[src/rtl/out_ctrl_if.sv]
// Downstream result stream from out_ctrl: saturated column data with valid/ready handshake.
interface out_ctrl_if #(
  parameter int datatype_size = 8
);
  logic signed [datatype_size-1:0] o_data;
  logic                            o_valid;
  logic                            i_ready;

  modport master (output o_data, output o_valid, input i_ready);
  modport slave  (input o_data, input o_valid, output i_ready);
endinterface

[src/rtl/out_ctrl.sv]
// CIM result-side controller: reads each output column from all vertical tiles,
// sums the partial sums, saturates to the output width and streams it downstream.
module out_ctrl #(
  parameter int datatype_size  = 8,
  parameter int psum_size      = 16,
  parameter int xbar_size      = 256,
  parameter int output_size    = 5,
  parameter int vertical_tiles = 2
) (
  input  logic                                clk,
  input  logic                                rst,
  input  logic                                i_cim_done,
  output logic                                o_rd_en,
  output logic [$clog2(xbar_size)-1:0]        o_addr,
  input  logic signed [psum_size-1:0]         i_psum [vertical_tiles],
  output logic                                o_busy,
  output logic                                o_done,
  out_ctrl_if.master                          dn
);

  localparam int AW    = $clog2(xbar_size);
  localparam int SUM_W = psum_size + $clog2(vertical_tiles) + 1;
  localparam logic signed [SUM_W-1:0] SAT_MAX = SUM_W'((2 ** (datatype_size - 1)) - 1);
  localparam logic signed [SUM_W-1:0] SAT_MIN = ~SAT_MAX;

  typedef enum logic [1:0] {
    S_IDLE,
    S_READ,
    S_LATCH,
    S_OUT
  } state_t;

  state_t                          state, next_state;
  logic [AW-1:0]                   addr;
  logic signed [datatype_size-1:0] data_q;
  logic                            done_q;
  logic signed [SUM_W-1:0]         sum;
  logic signed [datatype_size-1:0] sat;
  logic                            last_col;

  assign last_col = (addr == AW'(output_size - 1));

  always_ff @(posedge clk) begin
    if (rst) state <= S_IDLE;
    else     state <= next_state;
  end

  always_comb begin
    next_state = state;
    case (state)
      S_IDLE:  if (i_cim_done) next_state = S_READ;
      S_READ:  next_state = S_LATCH;
      S_LATCH: next_state = S_OUT;
      S_OUT:   if (dn.i_ready) next_state = last_col ? S_IDLE : S_READ;
      default: next_state = S_IDLE;
    endcase
  end

  always_comb begin
    o_rd_en    = 1'b0;
    dn.o_valid = 1'b0;
    o_busy     = 1'b1;
    case (state)
      S_IDLE:  o_busy     = 1'b0;
      S_READ:  o_rd_en    = 1'b1;
      S_OUT:   dn.o_valid = 1'b1;
      default: ;
    endcase
  end

  // Sign-extend every tile's partial sum to the full accumulation width.
  always_comb begin
    sum = '0;
    for (int unsigned i = 0; i < unsigned'(vertical_tiles); i++)
      sum = sum + {{(SUM_W - psum_size){i_psum[i][psum_size-1]}}, i_psum[i]};
  end

  always_comb begin
    if (sum > SAT_MAX)      sat = SAT_MAX[datatype_size-1:0];
    else if (sum < SAT_MIN) sat = SAT_MIN[datatype_size-1:0];
    else                    sat = sum[datatype_size-1:0];
  end

  // Address returns to 0 on the final handshake so it reads 0 throughout S_IDLE.
  always_ff @(posedge clk) begin
    if (rst) begin
      addr   <= '0;
      data_q <= '0;
      done_q <= 1'b0;
    end else begin
      done_q <= 1'b0;
      case (state)
        S_IDLE:  addr   <= '0;
        S_LATCH: data_q <= sat;
        S_OUT: begin
          if (dn.i_ready) begin
            if (last_col) begin
              addr   <= '0;
              done_q <= 1'b1;
            end else begin
              addr <= addr + AW'(1);
            end
          end
        end
        default: ;
      endcase
    end
  end

  assign o_addr    = addr;
  assign o_done    = done_q;
  assign dn.o_data = data_q;

endmodule
[src/flat_wrapper.sv]
// flat-port wrapper written by rule: the top's interface ports become plain ports
module out_ctrl_flat 
#(
  parameter int datatype_size  = 8,
  parameter int psum_size      = 16,
  parameter int xbar_size      = 256,
  parameter int output_size    = 5,
  parameter int vertical_tiles = 2
)
  (clk, rst, i_cim_done, o_rd_en, o_addr, i_psum, o_busy, o_done, dn_o_data, dn_o_valid, dn_i_ready);
  out_ctrl_if #(.datatype_size(datatype_size)) dn_i ();
  input  logic clk;
  input  logic rst;
  input  logic i_cim_done;
  output logic o_rd_en;
  output logic [$clog2(xbar_size)-1:0] o_addr;
  input  logic signed [psum_size-1:0] i_psum[vertical_tiles];
  output logic o_busy;
  output logic o_done;
  output wire logic [$bits(dn_i.o_data)-1:0] dn_o_data;
  output wire logic [$bits(dn_i.o_valid)-1:0] dn_o_valid;
  input wire logic [$bits(dn_i.i_ready)-1:0] dn_i_ready;
  assign dn_o_data = dn_i.o_data;
  assign dn_o_valid = dn_i.o_valid;
  assign dn_i.i_ready = dn_i_ready;
  out_ctrl #(.datatype_size(datatype_size), .psum_size(psum_size), .xbar_size(xbar_size), .output_size(output_size), .vertical_tiles(vertical_tiles)) u_core (.clk(clk), .rst(rst), .i_cim_done(i_cim_done), .o_rd_en(o_rd_en), .o_addr(o_addr), .i_psum(i_psum), .o_busy(o_busy), .o_done(o_done), .dn(dn_i));
endmodule
[config.mk]
export PLATFORM = ihp-sg13g2
export DESIGN_NAME = out_ctrl_flat
export DESIGN_NICKNAME = d
export VERILOG_FILES = /design/src/rtl/out_ctrl_if.sv /design/src/rtl/out_ctrl.sv /design/src/flat_wrapper.sv
export SDC_FILE = /design/constraint.sdc
export NUM_CORES = 1
export LEC_CHECK = 0
export BUFFER_PORTS_ARGS = -buffer_cell sg13g2_buf_2
export CAP_MARGIN = 40
export CORE_MARGIN = 22
export CORE_UTILIZATION = 60
export CTS_CLUSTER_DIAMETER = 30
export DETAILED_ROUTE_END_ITERATION = 10
export GPL_ROUTABILITY_DRIVEN = 0
export PLACE_DENSITY = 0.88
export SYNTH_ARGS = -nofsm -noshare
export SYNTH_HDL_FRONTEND = slang
export SYNTH_SLANG_ARGS = --single-unit
export TNS_END_PERCENT = 50
[constraint.sdc]
create_clock -name clk -period 3 [get_ports clk]
set_input_delay 0.15 -clock clk [delete_from_list [all_inputs] [get_ports clk]]
set_output_delay 0.15 -clock clk [all_outputs]
set_load 0.02 [all_outputs]
==> qor.yml, run 1 <==
clock_network:
  htree_levels: 2
  hold_buffers: 0
  post_cts_resized: 0
  root_buffer: "buf_4"
  clock_latency_ps: 180
  path_clk_slew_ps: 40
  cts_tree: "done"
  post_cts.repair.setup_buffers: 0
  clock-sinks: 19
  cts_made_buffers: 5
  cts_buffer_depth: 2
route:
  routed_wl_um: 7000
  first_pass_iters: 4
  drtIter0Drc: 99
  drc: 0
  vias: 2074
  metal4_length_um: 221
  wl_per_cell_um: 19.4
  routed.top_layer: "Metal4"
  viasPerCell: 5.75
  wl_metal3_um: 2770
  ant_nets: 0
  wl_metal2_um: 4000
global_routing:
  grt_max_degree: 9
  grt_overflow: 0
  grt_antenna_before_repair: 0
  grt_pass1_wl_um: 11300
  grt_util_all_layers_pct: 6.65
  grt_pass1_vias: 1975
final_layout:
  area_delta_synth_final_pct: 17.9
  nNetsFinal: 398
  utilization_pct: 72.7
  instances_no_fill: 361
  diodes: 0
  n_fill_cell: 317
  drive_gt1_share_pct: 20.2
  final_common_cell: "buf_2"
  layout_common_cells: "buf_2, o21ai_1, nor2_1"
worst_setup_path:
  crit_fanout: 8
  end_kind: "flop"
  critPathArrivalTime_ps: 2480
  critPathKind: "in2reg"
  crit_chain: "buf_2, a22oi_1, o21ai_1, a221oi_1, o21ai_1, o21ai_1, a221oi_1, nand2b_1, nand4_1, a21oi_1, a221oi_1, or4_1, a21oi_2"
  critPathBufInv: 1
  worstSetupStartpointType: "input pin"
  required_ps: 3060
  startpoint: "i_psum[17]"
  critPathMaxStageDelay_ps: 340
  crit_family: "compound AO/OA/AOI/OAI gates"
  r2r-start: "u_core.state[1]"
  crit_path_top_delay_cell: "o21ai_1"
sta:
  min_period_ps: 2420
  hold_viol: 0
  setup_viol: 0
  period_share_pct: 80.8
  finalSetupTns_ps: 0
  clock-skew-final_ps: 2.48
  slew_headroom_pct: 85.5
  drv_slew: 0
  rsz0062_at_grt: "false"
  fmax_ghz: 0.413
  tightestPinTransition_ps: 365
  drv_fanout: 0
logic_synthesis:
  synth-warning-count: 1
  synth_mux_area_share_pct: 2.52
  synth_simple_gate_area_share_pct: 30.9
  syn_area_per_cell_sq_um: 12.6
  synth_comb_area_leader: "simple AND/OR/NAND/NOR gates"
  syn-cell-area_sq_um: 3600
  synth_compound_area_share_pct: 23.9
  ys_ff_latch: 19
  ys_types: 35
  yosys.area_share.xor_xnor_pct: 10.1
  synth-seq-area-share_pct: 25.8
  syn_inst: 285
flow_run:
  maxCapViolCount: 0
floorplan:
  coreArea_sq_um: 5840
  tap_cells: 0
  die_y_um: 121
  die_x_um: 121
  die-area_sq_um: 14800
  rows: 20
  io_pins: 56
  start_util_pct: 61.6
worst_hold_path:
  holdCritPathClass: "in2reg"
  min_from: "rst"
run_status:
  outcome: "finished clean"
place:
  port-buffer-count: 55
  dp_cells: 355
  dp_hpwl_um: 5980
pwr:
  p_leak_nw: 117
  power.density_nw_per_um2: 157
  ir_drop_mv: 1.55
==> cell families (layout without fill, tap and decap cells) <==
kind of cell,after synthesis,in the layout
muxes,5,5
and+or+nand+nor,119,119
buffers and inverters,32,90
xor gates and xnor gates,25,25
other,1,19
DFF,19,19
AOI/OAI and AO/OA,84,84
==> synth_stat cells <==
library cell	instances	area share [%]
o21ai_1	37	9.3
nor2_1	26	5.2
a21oi_1	24	6.0
inv_1	22	3.3
nand2_1	20	4.0
dfrbpq_1	19	26
xnor2_1	14	5.6
nor3_1	12	3.0
xor2_1	11	4.4
and2_1	9	2.3
or4_1	9	3.6
a21oi_2	8	3.2
a221oi_1	7	2.8
nand3_1	7	1.8
a22oi_1	6	1.8
nor2b_1	6	1.5
mux2_1	5	2.5
nand2b_1	5	1.3
nand4_1	5	1.5
buf_1	4	0.81
nand3b_1	4	1.4
or2_1	4	1.0
buf_4	3	1.2
a21o_1	2	0.71
and3_1	2	0.71
and4_1	2	0.81
buf_2	2	0.50
nor4_1	2	0.60
or2_2	2	0.60
and3_2	1	0.35
buf_8	1	0.65
nor3_2	1	0.45
or3_1	1	0.35
or3_2	1	0.40
tiehi	1	0.20
==> path summary, 6_finish.rpt <==
kind              slack [ps]  cells past startpoint                  end
hold / removal           130                      2      u_core.state[0]
setup reg to reg        1510                      9     u_core.o_addr[7]
hold reg to reg          350                      2  u_core.dn.o_data[7]
setup / recovery         580                     13  u_core.dn.o_data[1]
==> metal layers <==
metal   GRT usage [%]  vias to the layer above
Metal4              0                        0
Metal5              0                        -
Metal1              -                     1152
Metal3           9.02                       43
Metal2           18.9                      879
==> state kept, by name, summed over array words and instances (netlist names) <==
signal            count
u_core.dn.o_data      8
u_core.o_addr         8
u_core.o_done         1
u_core.state          2
==> stage by stage <==
step                setup WS (ps)  hold slack [ps]  cell area (sq um)  power (mW)
finish                        577              126               4250       0.667
global route                  344              118               4250       0.703
CTS                           601              121               4250       0.670
detailed placement            414              313               4170       0.556
global placement              555              313               4170       0.552
floorplan                     932              203               3730       0.501
==> area by class of cell <==
| cell class | instances | area (sq um) | area share (%) |
|---|---|---|---|
| Clock buffer | 5 | 72.6 | 1.71 |
| Clock inverter | 1 | 5.44 | 0.128 |
| Inverter | 22 | 120 | 2.82 |
| Multi-Input combinational cell | 233 | 2430 | 57.2 |
| Sequential cell | 19 | 931 | 21.9 |
| Tie cell | 19 | 138 | 3.25 |
| Timing Repair Buffer | 62 | 550 | 12.9 |
==> power by group <==
part | internal (mW) | switching, mW
clock network | 0.0621 | 0.0511
registers | 0.361 | 0.00602
logic | 0.0800 | 0.107
total | 0.503 | 0.164
(Power assumes the default switching activity.)
==> run 2: changes to the inputs <==
- CORE_UTILIZATION: 60 -> 56
- PLACE_DENSITY: 0.88 -> 0.82
- clock period: 3 -> 2.45 ns (I/O delays scaled with it)
==> run 2 against run 1 <==
Critical path depth rose by 2. Register-to-register slack got worse by 610 ps. Wire length rose by 5.5%. Flip-flop and latch count did not move. Worst setup slack got worse by 290 ps. Critical path type unchanged. Largest power group unchanged.
==> qor.yml, run 2 (synthesis results as in run 1) <==
run_status:
  outcome: "finished clean"
floorplan:
  die_y_um: 124
  tap_cells: 0
  coreArea_sq_um: 6330
  die_x_um: 124
  start_util_pct: 56.9
  die-area_sq_um: 15400
  rows: 21
  io_pins: 56
sta:
  rsz0062_at_grt: "false"
  period_share_pct: 88.3
  setup_viol: 0
  tightestPinTransition_ps: 272
  min_period_ps: 2160
  fmax_ghz: 0.462
  drv_slew: 0
  fin_ws_ps: 286
  drv_fanout: 0
  hold_viol: 0
  slew_headroom_pct: 89.1
  clock-skew-final_ps: 0.828
  fin_hold_ws_ps: 94.9
  finalSetupTns_ps: 0
worst_hold_path:
  hold_path_end: "u_core.o_addr[1]"
  whs_path_depth: 2
  min_from: "rst"
  holdCritPathClass: "in2reg"
clock_network:
  htree_levels: 2
  path_clk_slew_ps: 40
  hold_buffers: 0
  cts_buffer_depth: 2
  cts_made_buffers: 5
  clock_latency_ps: 190
  post_cts.repair.setup_buffers: 0
  root_buffer: "buf_4"
  cts_tree: "done"
  post_cts_resized: 0
  clock-sinks: 19
place:
  dp_cells: 359
  port-buffer-count: 55
  dp_hpwl_um: 6140
  dp_slack_ps: 99.7
  placed_cell_area_sq_um: 4200
final_layout:
  area_delta_synth_final_pct: 18.7
  instances_no_fill: 365
  n_fill_cell: 351
  diodes: 0
  fin_area_sq_um: 4270
  nNetsFinal: 402
  layout_common_cells: "buf_2, o21ai_1, nor2_1"
  final_common_cell: "buf_2"
  utilization_pct: 67.6
  drive_gt1_share_pct: 20.0
route:
  wl_per_cell_um: 20.2
  ant_nets: 0
  drc: 0
  viasPerCell: 5.74
  routed_wl_um: 7390
  vias: 2094
  first_pass_iters: 4
  drtIter0Drc: 121
worst_setup_path:
  worstSetupStartpointType: "input pin"
  r2r_cells: 9
  required_ps: 2510
  reg2reg_slack_ps: 900
  r2r-start: "u_core.state[1]"
  crit_fanout: 8
  critPathArrivalTime_ps: 2230
  critPathKind: "in2reg"
  timing.rr.end: "u_core.o_addr[6]"
  end_kind: "flop"
global_routing:
  grt_max_degree: 9
  grt_pass1_vias: 2049
  grt_pass1_wl_um: 11900
  grt_overflow: 0
  grt_antenna_before_repair: 0
  grt_util_all_layers_pct: 6.63
pwr:
  ir_drop_mv: 1.23
  power.density_nw_per_um2: 193
  p_total_mw: 0.827
  p_leak_nw: 145
flow_run:
  maxCapViolCount: 0
## run 2: cell type report
type	count	area, sq um	share of cell area (%)
tie	19	138	3.23
inverter	22	120	2.80
multi-input combinational	233	2430	56.8
timing repair buffer	66	579	13.5
clock inverter	1	5.44	0.127
clock buffer	5	72.6	1.70
sequential	19	931	21.8
## run 2: worst max path at each step
| stage | startpoint | endpoint | slack, ps | depth (start not counted) |
|---|---|---|---|---|
| global route | i_psum[17] | u_core.dn.o_data[0] | 100 | 15 |
| global placement | i_psum[17] | u_core.dn.o_data[1] | 190 | 15 |
| detailed placement | i_psum[1] | u_core.dn.o_data[0] | 100 | 15 |
| finish | i_psum[17] | u_core.dn.o_data[0] | 290 | 15 |
| floorplan | i_psum[3] | u_core.dn.o_data[0] | 410 | 14 |
| CTS | i_psum[17] | u_core.dn.o_data[0] | 290 | 15 |
## run 2: metal layers
metal | global-route usage, % | share of wire (%) | wire [um] | vias to the layer above
Metal1 | - | - | - | 1160
Metal2 | 18.6 | 59 | 4370 | 899
Metal3 | 9.07 | 38 | 2840 | 35
Metal4 | 0.0917 | 2.4 | 180 | 0
Metal5 | 0 | 0 | 0 | -
## run 2: worst max-delay path: stages
cell      delay (ps)
buf_2             70
a22oi_1           90
o21ai_1          160
a221oi_1         130
a221oi_1         220
buf_1            200
nor3_1           100
a221oi_1         200
nand2b_1         160
nand4_1          160
a21oi_1          120
a221oi_1          80
buf_1            130
or4_1            210
a21oi_2           80
## run 2: where the power goes
group	total (mW)	internal, mW	switching, mW
registers	0.449	0.441	0.00762
clock network	0.145	0.0761	0.0686
logic	0.233	0.0997	0.133
==> run 3: changes to the inputs <==
- BUFFER_PORTS_ARGS: -buffer_cell sg13g2_buf_2 -> unset
- CORE_UTILIZATION: 56 -> 65
- DONT_BUFFER_PORTS: unset -> 1
==> run 3 against run 2 <==
Core utilization up 3.3 points. Die area down 9.1%. Clock power about the same. Wire length down 8.8%. Flip-flop and latch count unchanged. Combinational power down 26%. Sequential share of layout area up 3.0 points. Worst setup slack better by 56 ps. Sequential power up 2%. Highest routed layer unchanged.
==> qor.yml, run 3 (synthesis results as in run 1) <==
run_status:
  outcome: "finished clean"
place:
  dp_hpwl_um: 5630
  port-buffer-count: 0
  dp_slack_ps: 138
final_layout:
  area_delta_synth_final_pct: 4.48
  multi_input_area_sq_um: 2430
  diodes: 0
  seq_area_sq_um: 931
  nNetsFinal: 344
  drive_gt1_share_pct: 5.86
  final_common_cell: "o21ai_1"
  utilization_pct: 70.9
  n_fill_cell: 281
  layout_common_cells: "o21ai_1, nor2_1, a21oi_1"
pwr:
  p_leak_nw: 110
  ir_drop_mv: 1.62
  power.density_nw_per_um2: 206
worst_setup_path:
  critPathKind: "in2reg"
  reg2reg_slack_ps: 840
  crit_fanout: 8
  worst_path_most_repeated_cell: "a221oi_1"
  critPathMaxStageDelay_ps: 230
  r2r_cells: 9
  required_ps: 2510
  crit_path_top_delay_cell: "a221oi_1"
  cp.depth: 14
  crit_family: "compound AO/OA/AOI/OAI gates"
  critPathArrivalTime_ps: 2170
  worstSetupStartpointType: "input pin"
  crit_chain: "a22oi_1, o21ai_1, a221oi_1, a221oi_1, buf_1, nor3_1, a221oi_1, nand2b_1, nand4_1, a21oi_1, a221oi_1, buf_1, or4_1, a21oi_2"
  critPathBufInv: 2
  end_kind: "flop"
route:
  first_pass_iters: 4
  viasPerCell: 6.15
  routed_wl_um: 6740
  wl_metal2_um: 3780
  wl_per_cell_um: 21.9
  drtIter0Drc: 46
  vias: 1888
  drc: 0
  metal4_length_um: 172
  ant_nets: 0
  wl_metal3_um: 2780
sta:
  drv_fanout: 0
  hold_viol: 0
  rsz0062_at_grt: "false"
  finalSetupTns_ps: 0
  slew_headroom_pct: 89.6
  period_share_pct: 86.0
  fin_ws_ps: 342
  drv_slew: 0
  clock-skew-final_ps: 4.38
  fmax_ghz: 0.474
  setup_viol: 0
  min_period_ps: 2110
  tightestPinTransition_ps: 261
global_routing:
  grt_pass1_vias: 1831
  grt_antenna_before_repair: 0
  grt_util_all_layers_pct: 6.82
  grt_pass1_wl_um: 10800
  grt_max_degree: 10
  grt_overflow: 0
clock_network:
  clock-sinks: 19
  post_cts_resized: 0
  cts_buffer_depth: 2
  htree_levels: 2
  path_clk_slew_ps: 40
  cts_made_buffers: 5
  cts_tree: "done"
  clock_latency_ps: 190
  root_buffer: "buf_4"
floorplan:
  start_util_pct: 67.8
  tap_cells: 0
  die_x_um: 118
  io_pins: 56
  rows: 19
  die_y_um: 118
  coreArea_sq_um: 5310
  die-area_sq_um: 14000
worst_hold_path:
  whs_path_depth: 2
  holdCritPathClass: "in2reg"
flow_run:
  maxCapViolCount: 0
-- run 3: path summary, 6_finish.rpt --
kind              startpoint                  end
min               dn_i_ready        u_core.o_done
max               i_psum[17]  u_core.dn.o_data[3]
min reg2reg  u_core.state[1]      u_core.state[0]
max reg2reg  u_core.state[1]     u_core.o_addr[7]
-- run 3: power breakdown --
part,switching [mW],total (mW),internal (mW)
logic,0.0954,0.172,0.0765
clock network,0.0688,0.145,0.0761
registers,0.0170,0.458,0.441
total,0.181,0.775,0.594
-- run 3: metal layers --
metal   share of wire (%)  GRT usage, %  vias up
Metal1                  -             -     1045
Metal2                 56          18.0      810
Metal3                 41          9.97       33
Metal4                2.6         0.343        0
Metal5                  0             0        -
-- run 3: final cells by class --
| class | instances | area share, % |
|---|---|---|
| Multi-Input combinational cell | 233 | 64.6 |
| Sequential cell | 19 | 24.7 |
| Clock buffer | 5 | 1.93 |
| Inverter | 22 | 3.18 |
| Clock inverter | 1 | 0.145 |
| Tie cell | 19 | 3.66 |
| Timing Repair Buffer | 8 | 1.78 |
-- run 3: repair_timing --
action | in CTS | in global routing
setup buffers | 0 | 0
hold buffers | 1 | 0
hold endpoints to repair | 5 | 0
setup endpoints to repair | 0 | 0
-- run 3: stage by stage --
stage	hold WS (ps)	total power, mW	std cells	cell area, sq um
finish	80.1	0.775	307	3760
global placement	181	0.630	300	3670
CTS	72.6	0.778	307	3760
detailed placement	180	0.633	300	3670
global route	71.7	0.813	307	3760
floorplan	175	0.613	303	3730
